## src/rtl/innings_controller.sv

```systemverilog
// -----------------------------------------------------------------------------
// innings_controller
// Scoring and sequencing controller for a two-innings limited-overs match.
// Each accepted delivery consumes a 4-bit random outcome code, updates the
// batting team's runs / wickets / ball counters, and produces a one-cycle
// acknowledge. Innings end on all wickets, all legal balls, or (second
// innings) a completed chase; the winner is latched on entering DONE.
//
// Ports
//   clk_fpga      in   1  system clock, rising edge
//   reset         in   1  asynchronous, active-high reset
//   advance       in   1  pulse: IDLE->INN1, BREAK->INN2
//   bowl          in   1  pulse: delivery request
//   lfsr_code     in   4  outcome code, sampled on an accepted bowl
//   state         out  3  IDLE=0, INN1=1, BREAK=2, INN2=3, DONE=4
//   batting_team  out  1  0=team1, 1=team2
//   runs          out  8  runs of the batting team (saturating)
//   wickets       out  4  wickets of the batting team
//   legal_balls   out  7  legal deliveries in the current innings
//   over_num      out  5  completed overs
//   ball_in_over  out  3  legal balls in the current over (0-5)
//   target        out  9  team1 runs + 1 from BREAK onward, else 0
//   last_outcome  out  4  code of the most recent accepted delivery
//   delivery_ack  out  1  pulse in the cycle after an accepted bowl
//   innings_over  out  1  high in BREAK
//   game_over     out  1  high in DONE
//   winner        out  2  00 none, 01 team1, 10 team2, 11 tie
// -----------------------------------------------------------------------------
module innings_controller #(
    parameter int MAX_BALLS = 120,
    parameter int MAX_WKTS  = 10
) (
    input  logic       clk_fpga,
    input  logic       reset,
    input  logic       advance,
    input  logic       bowl,
    input  logic [3:0] lfsr_code,
    output logic [2:0] state,
    output logic       batting_team,
    output logic [7:0] runs,
    output logic [3:0] wickets,
    output logic [6:0] legal_balls,
    output logic [4:0] over_num,
    output logic [2:0] ball_in_over,
    output logic [8:0] target,
    output logic [3:0] last_outcome,
    output logic       delivery_ack,
    output logic       innings_over,
    output logic       game_over,
    output logic [1:0] winner
);

    localparam logic [2:0] ST_IDLE  = 3'd0;
    localparam logic [2:0] ST_INN1  = 3'd1;
    localparam logic [2:0] ST_BREAK = 3'd2;
    localparam logic [2:0] ST_INN2  = 3'd3;
    localparam logic [2:0] ST_DONE  = 3'd4;

    localparam logic [6:0] BALL_LIMIT = 7'(MAX_BALLS);
    localparam logic [3:0] WKT_LIMIT  = 4'(MAX_WKTS);

    // Outcome decode: {legal, wicket, runs_added[2:0]}.
    function automatic logic [4:0] decode_outcome(input logic [3:0] code);
        logic [4:0] res;
        case (code)
            4'd0, 4'd1, 4'd2:         res = {1'b1, 1'b0, 3'd0};
            4'd3, 4'd4, 4'd5, 4'd6:   res = {1'b1, 1'b0, 3'd1};
            4'd7, 4'd8, 4'd9:         res = {1'b1, 1'b0, 3'd2};
            4'd10:                    res = {1'b1, 1'b0, 3'd3};
            4'd11:                    res = {1'b1, 1'b0, 3'd4};
            4'd12:                    res = {1'b1, 1'b0, 3'd6};
            4'd13, 4'd14:             res = {1'b0, 1'b0, 3'd1};
            4'd15:                    res = {1'b1, 1'b1, 3'd0};
            default:                  res = {1'b1, 1'b0, 3'd0};
        endcase
        return res;
    endfunction

    logic [2:0] next_state;
    logic       accept;
    logic       end_inn1;
    logic       end_inn2;
    logic [1:0] winner_calc;
    logic [4:0] outcome;
    logic [8:0] run_sum;
    logic [7:0] runs_sat;
    logic       limit_hit;
    logic       chase_done;
    logic [8:0] team2_plus1;

    assign outcome     = decode_outcome(lfsr_code);
    assign run_sum     = {1'b0, runs} + {6'd0, outcome[2:0]};
    assign runs_sat    = run_sum[8] ? 8'd255 : run_sum[7:0];
    // Counters are already updated by the time delivery_ack is high, so the
    // end-of-innings tests below look at the post-delivery values.
    assign limit_hit   = (wickets == WKT_LIMIT) || (legal_balls == BALL_LIMIT);
    assign chase_done  = ({1'b0, runs} >= target);
    // Comparing team2+1 against target avoids reconstructing team1's score.
    assign team2_plus1 = {1'b0, runs} + 9'd1;

    // State register with status flags derived from the upcoming state.
    always_ff @(posedge clk_fpga or posedge reset) begin
        if (reset) begin
            state        <= ST_IDLE;
            innings_over <= 1'b0;
            game_over    <= 1'b0;
        end else begin
            state        <= next_state;
            innings_over <= (next_state == ST_BREAK);
            game_over    <= (next_state == ST_DONE);
        end
    end

    // Next-state logic; innings end is only judged in the ack cycle.
    always_comb begin
        next_state = state;
        case (state)
            ST_IDLE: begin
                if (advance) next_state = ST_INN1;
                else         next_state = ST_IDLE;
            end
            ST_INN1: begin
                if (delivery_ack && limit_hit) next_state = ST_BREAK;
                else                           next_state = ST_INN1;
            end
            ST_BREAK: begin
                if (advance) next_state = ST_INN2;
                else         next_state = ST_BREAK;
            end
            ST_INN2: begin
                if (delivery_ack && (chase_done || limit_hit)) next_state = ST_DONE;
                else                                           next_state = ST_INN2;
            end
            ST_DONE:  next_state = ST_DONE;
            default:  next_state = ST_IDLE;
        endcase
    end

    // Control strobes for the datapath and the winner decision.
    always_comb begin
        accept      = 1'b0;
        end_inn1    = 1'b0;
        end_inn2    = 1'b0;
        winner_calc = 2'b00;
        // A bowl in the ack cycle is dropped so one delivery is in flight.
        if (bowl && !delivery_ack && ((state == ST_INN1) || (state == ST_INN2))) begin
            accept = 1'b1;
        end else begin
            accept = 1'b0;
        end
        end_inn1 = (state == ST_INN1) && (next_state == ST_BREAK);
        end_inn2 = (state == ST_INN2) && (next_state == ST_DONE);
        if (team2_plus1 > target) begin
            winner_calc = 2'b10;
        end else if (team2_plus1 < target) begin
            winner_calc = 2'b01;
        end else begin
            winner_calc = 2'b11;
        end
    end

    // Scoring datapath: delivery updates, innings changeover, winner latch.
    always_ff @(posedge clk_fpga or posedge reset) begin
        if (reset) begin
            batting_team <= 1'b0;
            runs         <= 8'd0;
            wickets      <= 4'd0;
            legal_balls  <= 7'd0;
            over_num     <= 5'd0;
            ball_in_over <= 3'd0;
            target       <= 9'd0;
            last_outcome <= 4'd0;
            delivery_ack <= 1'b0;
            winner       <= 2'b00;
        end else begin
            delivery_ack <= accept;
            if (accept) begin
                last_outcome <= lfsr_code;
                runs         <= runs_sat;
                if (outcome[3] && (wickets < WKT_LIMIT)) begin
                    wickets <= wickets + 4'd1;
                end else begin
                    wickets <= wickets;
                end
                if (outcome[4]) begin
                    legal_balls <= legal_balls + 7'd1;
                    if (ball_in_over == 3'd5) begin
                        ball_in_over <= 3'd0;
                        over_num     <= over_num + 5'd1;
                    end else begin
                        ball_in_over <= ball_in_over + 3'd1;
                    end
                end else begin
                    legal_balls <= legal_balls;
                end
            end else if (end_inn1) begin
                target       <= {1'b0, runs} + 9'd1;
                batting_team <= 1'b1;
                runs         <= 8'd0;
                wickets      <= 4'd0;
                legal_balls  <= 7'd0;
                over_num     <= 5'd0;
                ball_in_over <= 3'd0;
            end else if (end_inn2) begin
                winner <= winner_calc;
            end else begin
                winner <= winner;
            end
        end
    end

endmodule

```

## config.mk

```make
export PLATFORM = asap7
export DESIGN_NAME = innings_controller
export DESIGN_NICKNAME = d
export VERILOG_FILES = /design/src/rtl/innings_controller.sv
export SDC_FILE = /design/constraint.sdc
export NUM_CORES = 1
export LEC_CHECK = 0
export BUFFER_PORTS_ARGS = -buffer_cell BUFx4_ASAP7_75t_R
export CORE_MARGIN = 1.5
export CORE_UTILIZATION = 30
export CORNER = WC
export DETAILED_ROUTE_END_ITERATION = 10
export PLACE_DENSITY = 0.58
export SLEW_MARGIN = 25
export SYNTH_ARGS = -nofsm -noshare
export SYNTH_HDL_FRONTEND = slang
export SYNTH_SLANG_ARGS = --single-unit
export TNS_END_PERCENT = 30
```

## constraint.sdc

```tcl
# times in ps, capacitances in fF
create_clock -name clk_fpga -period 760 [get_ports clk_fpga]
set_input_delay 76 -clock clk_fpga [delete_from_list [all_inputs] [get_ports clk_fpga]]
set_output_delay 76 -clock clk_fpga [all_outputs]
set_load 1 [all_outputs]
```

==> impl_metrics.yaml, run 1 <==
timing:
  finalSetupViolCount: 0
  setup_tns_ps: 0
  worst_pin_slew_ps: 208.5
  post-route-period-util: 0.7864
  fmax_mhz: 1673
  post-route-min-period_ps: 597.7
  slew_headroom: 0.3485
  hold_viol_final: 0
  drv_slew: 0
  clock_skew_ps: 6.046
  whs_ps: 31.79
  grt_setup_unrepaired: "no"
clock_network:
  cts_hold_buf: 0
  cts_sinks: 48
  clk_latency_ps: 84
  cts.path.max_buffers: 2
  htreeDepth: 2
  cts_tree: "built"
  cts_root_buffer: "BUFx4"
  cts-buffers-inserted: 5
  cts_post_setup_buffers_inserted: 0
  clk_pin_slew_ps: 41
  cts_resized: 0
synth:
  syn_inst: 346
  synthesis.area_um2: 45.29
  ys_types: 39
  synth_top_area_cell: "DFFASRHQNx1"
  yosysSeqAreaShare: 0.4018
  ys_ff_latch: 48
  synth_common_cells: "INVx1 (56), DFFASRHQNx1 (48), AO21x1 (31)"
  avgSynthCellArea_um2: 0.1309
  ys.warnings.count: 1
  netlist.area_leader.share: 0.4018
  yosysMostFrequentCell: "INVx1"
  async_reset_ff_frac: 1.000
  synth_area_leaders: "DFFASRHQNx1 (40%), AO21x1 (6.0%), INVx1 (5.4%), OR3x1 (5.4%), AND3x1 (4.1%)"
  synthFlopType: "DFFASRHQNx1"
floorplan:
  row_count: 45
  core-area_um2: 148.9
  initial_core_util: 0.3041
  die_h_um: 15.29
  die_w_um: 15.29
  die_area_um2: 233.7
  io_pins: 57
power:
  power.share.clock: 0.121
  leakagePower_nw: 614.0
  total_power_w: 0.0003280
  intPower_w: 0.0002078
  power_density_mw_per_mm2: 5929
  seq_power_share: 0.337
  switching_power_w: 0.0001196
  peakVddDrop_v: 0.001431
  combPwrFrac: 0.541
  p_sw_frac: 0.3646
setup_path:
  arrival_ps: 659
  r2r-end: "legal_balls[3]"
  reg2regPathDepth: 8
  end_kind: "flip-flop"
  r2r-start: "delivery_ack"
  worst-setup-path-type: "reg2reg"
  required_ps: 822
  cp_cell_sequence: "INVx4, OR4x1, INVx2, NAND2x1, AND2x2, OR3x1, OAI21x1, AND3x1"
  critPathSlowestCell: "DFFASRHQNx1"
  cp_max_fo: 18
  crit_family: "simple AND/OR/NAND/NOR gates"
  path_buf_inv: 2
  ff2ff_setup_slack_ps: 162
  cpPeakStageDelay_ps: 136
  cp-start-kind: "flip-flop"
global_route:
  grt_max_degree: 28
  grt_usage: 0.05172
  grt_pass1_vias: 3090
  grt_pass1_wl_mm: 1.548
  grt_overflow: 0
place:
  gp_congestion: 0.5289
  portBuffers: 56
  dpl.hpwl_um: 750.1
drt:
  drt_iter0_drc: 114
  drc: 0
  vias: 3355
  ant_nets: 0
  vias_per_cell: 6.342
  finalWirelength_um: 971
  drtPass1Iterations: 3
  wire_per_inst_um: 1.836
hold_path:
  min_delay_path_depth: 3
  min_path_type: "in2reg"
  holdCritStartpoint: "advance"
  min_to: "innings_over"
layout:
  final_nets: 448
  drive_above_1_share: 0.3235
  syn_to_final_growth_pct: 22.15
  antenna_cells: 0
status:
  status: "complete, no violations"
flow_run:
  maxCapViolations: 0
metal layers:
layer,routed length (um),GRT usage,part of all wire
M2,386,0.1165,0.40
M3,489,0.1054,0.50
M4,75,0.01848,0.077
M5,20,0.01030,0.021
M6,0,0,0
M7,0,0,0
cell families after synthesis:
logic type,after synthesis,synth area share
DFF,48,0.4018
adders and majority gates,5,0.01771
xor gates and xnor gates,15,0.05377
buffers and inverters,78,0.09272
AOI/OAI and AO/OA,79,0.1893
and+or+nand+nor,120,0.2437
other,1,0.0009659
area by class of cell:
type | instances | area [um2]
fill | 774 | 93.62
multi-input combinational | 219 | 22.85
sequential | 48 | 18.20
timing repair buffer | 57 | 5.788
inverter | 59 | 2.668
tap | 90 | 2.624
tie | 48 | 2.100
clock buffer | 8 | 1.094
worst max path at each step:
stage / from / end / slack (ps) / depth (start not counted)
2_1_floorplan: lfsr_code[1] / runs[5] / 157 / 13
3_3_place_gp: lfsr_code[1] / runs[2] / 139 / 13
3_5_place_dp: lfsr_code[1] / runs[2] / 133 / 13
4_1_cts: delivery_ack / legal_balls[3] / 159 / 8
5_1_grt: delivery_ack / legal_balls[3] / 137 / 8
6_report: delivery_ack / legal_balls[3] / 162 / 8
tightest hold or removal path, cell delays in order:
cell and delay, ps:
BUFx4 28, OR3x1 25, AOI21x1 14
sequential cells by signal (all words and copies together), names as in the netlist, 2 cells and up:
name and cells:
target 9, runs 8, legal_balls 7, over_num 5, last_outcome 4, wickets 4
ball_in_over 3, state 2, winner 2
power by group through the flow:
stage                     sequential [W]  combinational, W  clock [W]
after floorplan                 0.000103          0.000138          0
after global placement          0.000112          0.000179          0
after detailed placement        0.000112          0.000179          0
after CTS                       0.000111          0.000180  0.0000412
after global routing            0.000114          0.000189  0.0000429
final                           0.000111          0.000177  0.0000398
metrics by stage:
stage	utilization	cells	setup WS, ps	instance area [um2]
final	0.3714	529	162.3	55.32
after global routing	0.3714	529	137.3	55.32
after CTS	0.3714	529	159.4	55.32
after detailed placement	0.3641	521	132.5	54.22
after global placement	0.3641	521	139.2	54.22
after floorplan	-	393	156.5	47.34
cells in the final DEF (no fill, tap or decap), types with 4 or more instances in the layout:
| cell | n |
|---|---|
| OAI21x1 | 11 |
| OR4x1 | 7 |
| OR3x1 | 28 |
| NOR2x1 | 8 |
| OA211x2 | 5 |
| AO21x1 | 31 |
| BUFx4 | 61 |
| AND3x1 | 21 |
| TIEHIx1 | 48 |
| XNOR2x2 | 9 |
| XOR2x2 | 4 |
| AND2x2 | 15 |
| INVx1 | 55 |
| OR2x2 | 11 |
| OA21x2 | 18 |
| NAND2x1 | 20 |
| DFFASRHQNx1 | 48 |
Power figures use the tool's default switching activity.
==> run 2: changes to the inputs <==
clock period = 610 ps   (was 760 ps; I/O delays follow)
==> run 2 against run 1 <==
Net effect:
- utilization is 0.61 points higher
- largest cell class unchanged
- sequential share of layout area decreased by 0.53 points
- combinational power grew 30%
- clock power up 3%
- critical endpoint is now over_num[2]
==> impl_metrics.yaml, run 2 (same netlist as run 1, synthesis figures left out) <==
status:
  status: "complete, no violations"
drt:
  drt_iter0_drc: 49
  wl_m4_um: 77
  wl_m2_um: 407
  drtPass1Iterations: 3
  vias_per_cell: 6.216
  wire_per_inst_um: 1.850
  finalWirelength_mm: 1.001
  vias: 3363
  wl_m3_um: 498
  drc: 0
  ant_nets: 0
timing:
  finalSetupViolCount: 0
  fmax_mhz: 1876
  fin_ws_ps: 76.94
  drv_slew: 0
  clock_skew_ps: 6.232
  setup_tns_ps: 0
  grt_setup_unrepaired: "no"
  hold_viol_final: 0
  slew_headroom: 0.5347
  post-route-period-util: 0.8739
  post-route-min-period_ps: 533.1
  worst_pin_slew_ps: 148.9
floorplan:
  core-area_um2: 148.9
  io_pins: 57
  initial_core_util: 0.3041
  die_area_um2: 233.7
  die_w_um: 15.29
  row_count: 45
  die_h_um: 15.29
global_route:
  grt_max_degree: 21
  grt_pass1_vias: 3159
  grt_usage: 0.05299
  grt_overflow: 0
  grt_pass1_wl_mm: 1.596
setup_path:
  cp_max_fo: 7
  worst-setup-path-type: "reg2reg"
  cp-start-kind: "flip-flop"
  end_kind: "flip-flop"
  required_ps: 667
  arrival_ps: 590
power:
  leakagePower_nw: 630.2
  total_power_w: 0.0004053
  combPwrFrac: 0.568
  power.share.clock: 0.101
  seq_power_share: 0.331
  intPower_w: 0.0002539
  switching_power_w: 0.0001508
  p_sw_frac: 0.3720
  peakVddDrop_v: 0.001792
  power_density_mw_per_mm2: 7210
layout:
  syn_to_final_growth_pct: 24.15
  final_common_cell: "BUFx4"
  fin_cells: 541
  num-fill-cells: 767
  final_nets: 461
  final_cell_area_um2: 56.22
  multi_input_area_um2: 22.85
  largest_register: "target"
  final_cell_mix: "BUFx4 (61), INVx1 (55), DFFASRHQNx1 (48), TIEHIx1 (48), AO21x1 (31)"
  drive_above_1_share: 0.3415
  largest_reg_flops: 9
  regArea_um2: 18.20
  top_regs: "target (9), runs (8), legal_balls (7)"
  antenna_cells: 0
clock_network:
  cts_tree: "built"
  cts.path.max_buffers: 2
  clk_pin_slew_ps: 40
  cts_post_setup_buffers_inserted: 0
  htreeDepth: 2
  clk_latency_ps: 84
  cts_sinks: 48
  cts-buffers-inserted: 5
  cts_root_buffer: "BUFx4"
place:
  portBuffers: 56
  place_ws_ps: 17.11
  dpl.hpwl_um: 800.5
  placed_cell_area_um2: 55.36
  gp_congestion: 0.5215
  dp.cells: 533
hold_path:
  min_path_type: "in2reg"
flow_run:
  maxCapViolations: 0
[run 2: final cells by class]
class / instances / share of cell area
clock buffers: 7 / 0.01400
inverters: 59 / 0.04746
multi-input cells: 219 / 0.4064
flip-flops and latches: 48 / 0.3237
well taps: 90 / 0.04668
tie cells: 48 / 0.03734
repair buffers: 70 / 0.1245
[run 2: final timing paths]
kind	cells after the start	startpoint	to	slack, ps
max	7	game_over	over_num[2]	77
min	3	advance	innings_over	15
max reg2reg	7	game_over	over_num[2]	77
min reg2reg	1	batting_team	batting_team	82
max in group asynchronous	5	reset	state[0]	442
min in group asynchronous	3	reset	over_num[3]	23
[run 2: what timing repair did]
item | in CTS | in global routing
endpoints found under the hold margin | 6 | 0
gates resized for setup | 0 | 0
hold buffers | 1 | 0
[run 2: through the flow]
stage / utilization / hold WS, ps
3_3_place_gp: 0.3690 / 82.43
6_report: 0.3775 / 14.75
5_1_grt: 0.3775 / 12.95
4_1_cts: 0.3775 / 12.67
3_5_place_dp: 0.3717 / 81.77
2_1_floorplan: - / 76.91
[run 2: worst max-delay path, cell delays in order (launching register included)]
cell	delay [ps]
DFFASRHQNx1	114
INVx2	38
OR4x1	81
OR5x1	114
AND2x4	52
OR3x1	52
XNOR2x1	22
AND2x4	30
[run 2: power groups by stage]
| stage | Sequential, W | Clock [W] | Combinational [W] |
|---|---|---|---|
| detailed placement | 0.000136 | 0 | 0.000233 |
| global route | 0.000137 | 0.0000445 | 0.000244 |
| CTS | 0.000134 | 0.0000421 | 0.000234 |
| finish | 0.000134 | 0.0000409 | 0.000230 |
| floorplan | 0.000128 | 0 | 0.000171 |
| global placement | 0.000136 | 0 | 0.000230 |
[run 2: per-layer routing]
metal / global-route usage / vias to the layer above / part of all wire
M7: 0 / - / 0
M6: 0 / 0 / 0
M5: 0.009409 / 0 / 0.017
M4: 0.02036 / 35 / 0.077
M3: 0.1061 / 162 / 0.50
M2: 0.1214 / 1869 / 0.41
M1: - / 1297 / -
==> run 3: changes to the inputs <==
CORE_UTILIZATION = 43   (was 30)
PLACE_DENSITY = 0.73   (was 0.58)
==> run 3 against run 2 <==
Net effect:
- fmax decreased by 0.15%
- combinational power decreased by 2%
- power decreased by 2.0%
- critical endpoint unchanged
- highest routed layer unchanged
==> impl_metrics.yaml, run 3 (same netlist as run 1, synthesis figures left out) <==
clock_network:
  cts-buffers-inserted: 5
  clk_pin_slew_ps: 65
  cts_resized: 0
  cts.path.max_buffers: 2
  cts_sinks: 48
  clk_latency_ps: 84
  cts_root_buffer: "BUFx2"
  cts_tree: "built"
  cts_hold_buf: 0
  htreeDepth: 2
  cts_post_setup_buffers_inserted: 0
power:
  peakVddDrop_v: 0.002550
  total_power_w: 0.0003971
  leakagePower_nw: 613.1
  power_density_mw_per_mm2: 7233
setup_path:
  cp_cell_sequence: "INVx4, OR4x1, OR5x1, AND2x4, OR3x1, XNOR2x1, AND2x4"
  crit_family: "simple AND/OR/NAND/NOR gates"
  arrival_ps: 594
  end_kind: "flip-flop"
  crit_top_cell: "AND2x4"
  path_buf_inv: 1
  required_ps: 670
  cpPeakStageDelay_ps: 142
  critPathSlowestCell: "DFFASRHQNx1"
  worst-setup-path-type: "reg2reg"
  cp-start-kind: "flip-flop"
  cp_max_fo: 7
drt:
  drtPass1Iterations: 4
  finalWirelength_um: 907
  drc: 0
  wire_per_inst_um: 1.748
  vias_per_cell: 6.461
  drt_iter0_drc: 100
  vias: 3353
  ant_nets: 0
timing:
  whs_ps: 8.593
  setup_tns_ps: 0
  worst_pin_slew_ps: 201.6
  post-route-min-period_ps: 533.8
  hold_viol_final: 0
  fmax_mhz: 1873
  post-route-period-util: 0.8752
  slew_headroom: 0.3700
  fin_ws_ps: 76.15
  drv_slew: 0
  grt_setup_unrepaired: "no"
  finalSetupViolCount: 0
  clock_skew_ps: 8.708
place:
  portBuffers: 56
  dpl.hpwl_um: 711.5
  gp_congestion: 0.5339
  place_ws_ps: 8.818
global_route:
  grt_overflow: 0
  grt_pass1_wl_mm: 1.494
  grt_usage: 0.06324
  grt_max_degree: 30
  grt_pass1_vias: 3043
floorplan:
  io_pins: 57
  die_area_um2: 175.9
  initial_core_util: 0.4442
  die_h_um: 13.26
  core-area_um2: 102.0
  row_count: 37
  die_w_um: 13.26
layout:
  final_common_cell: "BUFx4"
  largest_reg_flops: 9
  num-fill-cells: 570
  final_nets: 455
  antenna_cells: 0
  drive_above_1_share: 0.3326
  syn_to_final_growth_pct: 21.25
  top_regs: "target (9), runs (8), legal_balls (7)"
  final_cell_mix: "BUFx4 (56), INVx1 (55), DFFASRHQNx1 (48), TIEHIx1 (48), AO21x1 (31)"
  largest_register: "target"
status:
  status: "complete, no violations"
hold_path:
  min_path_type: "in2reg"
flow_run:
  maxCapViolations: 0
## run 3: routing by layer
layer	vias to the layer above	part of all wire	routed length, um	global-route usage
M7	-	0	0	0
M6	0	0	0	0
M5	0	0.018	16	0.01260
M4	31	0.095	86	0.02251
M3	211	0.47	428	0.1207
M2	1826	0.41	375	0.1536
M1	1285	-	-	-
## run 3: layout make-up
| class | instances | area (um2) | area share |
|---|---|---|---|
| inverter | 59 | 2.668 | 0.04859 |
| sequential | 48 | 18.20 | 0.3314 |
| clock buffer | 7 | 0.6415 | 0.01168 |
| tie | 48 | 2.100 | 0.03824 |
| multi-input combinational | 219 | 22.85 | 0.4161 |
| timing repair buffer | 64 | 6.299 | 0.1147 |
| tap | 74 | 2.158 | 0.03930 |
## run 3: power breakdown
group          total (W)  internal, W  switching, W
clock          0.0000359    0.0000132     0.0000227
combinational   0.000226     0.000132     0.0000939
sequential      0.000135     0.000103     0.0000323
total           0.000397     0.000248      0.000149
## run 3: through the flow
stage	area, um2	cells	util
2_1_floorplan	47.34	393	-
3_3_place_gp	54.27	512	0.5322
3_5_place_dp	54.27	512	0.5322
4_1_cts	54.91	519	0.5385
5_1_grt	54.91	519	0.5385
6_report	54.91	519	0.5385
## run 3: final timing paths
check	slack, ps	cells after the start	end	startpoint
hold reg to reg	79	1	batting_team	batting_team
max in group asynchronous	415	3	wickets[2]	reset
setup reg to reg	76	7	over_num[2]	delivery_ack
setup / recovery	76	7	over_num[2]	delivery_ack
hold / removal	9	3	innings_over	advance
min in group asynchronous	27	2	batting_team	reset
## run 3: worst reg2reg max path: cells and delay by family, from the launching register on
family                 cells  stage delay [ps]
flip-flops                 1              142
AND/OR/NAND/NOR            5              323
XOR/XNOR                   1               22
buffers and inverters      1               23
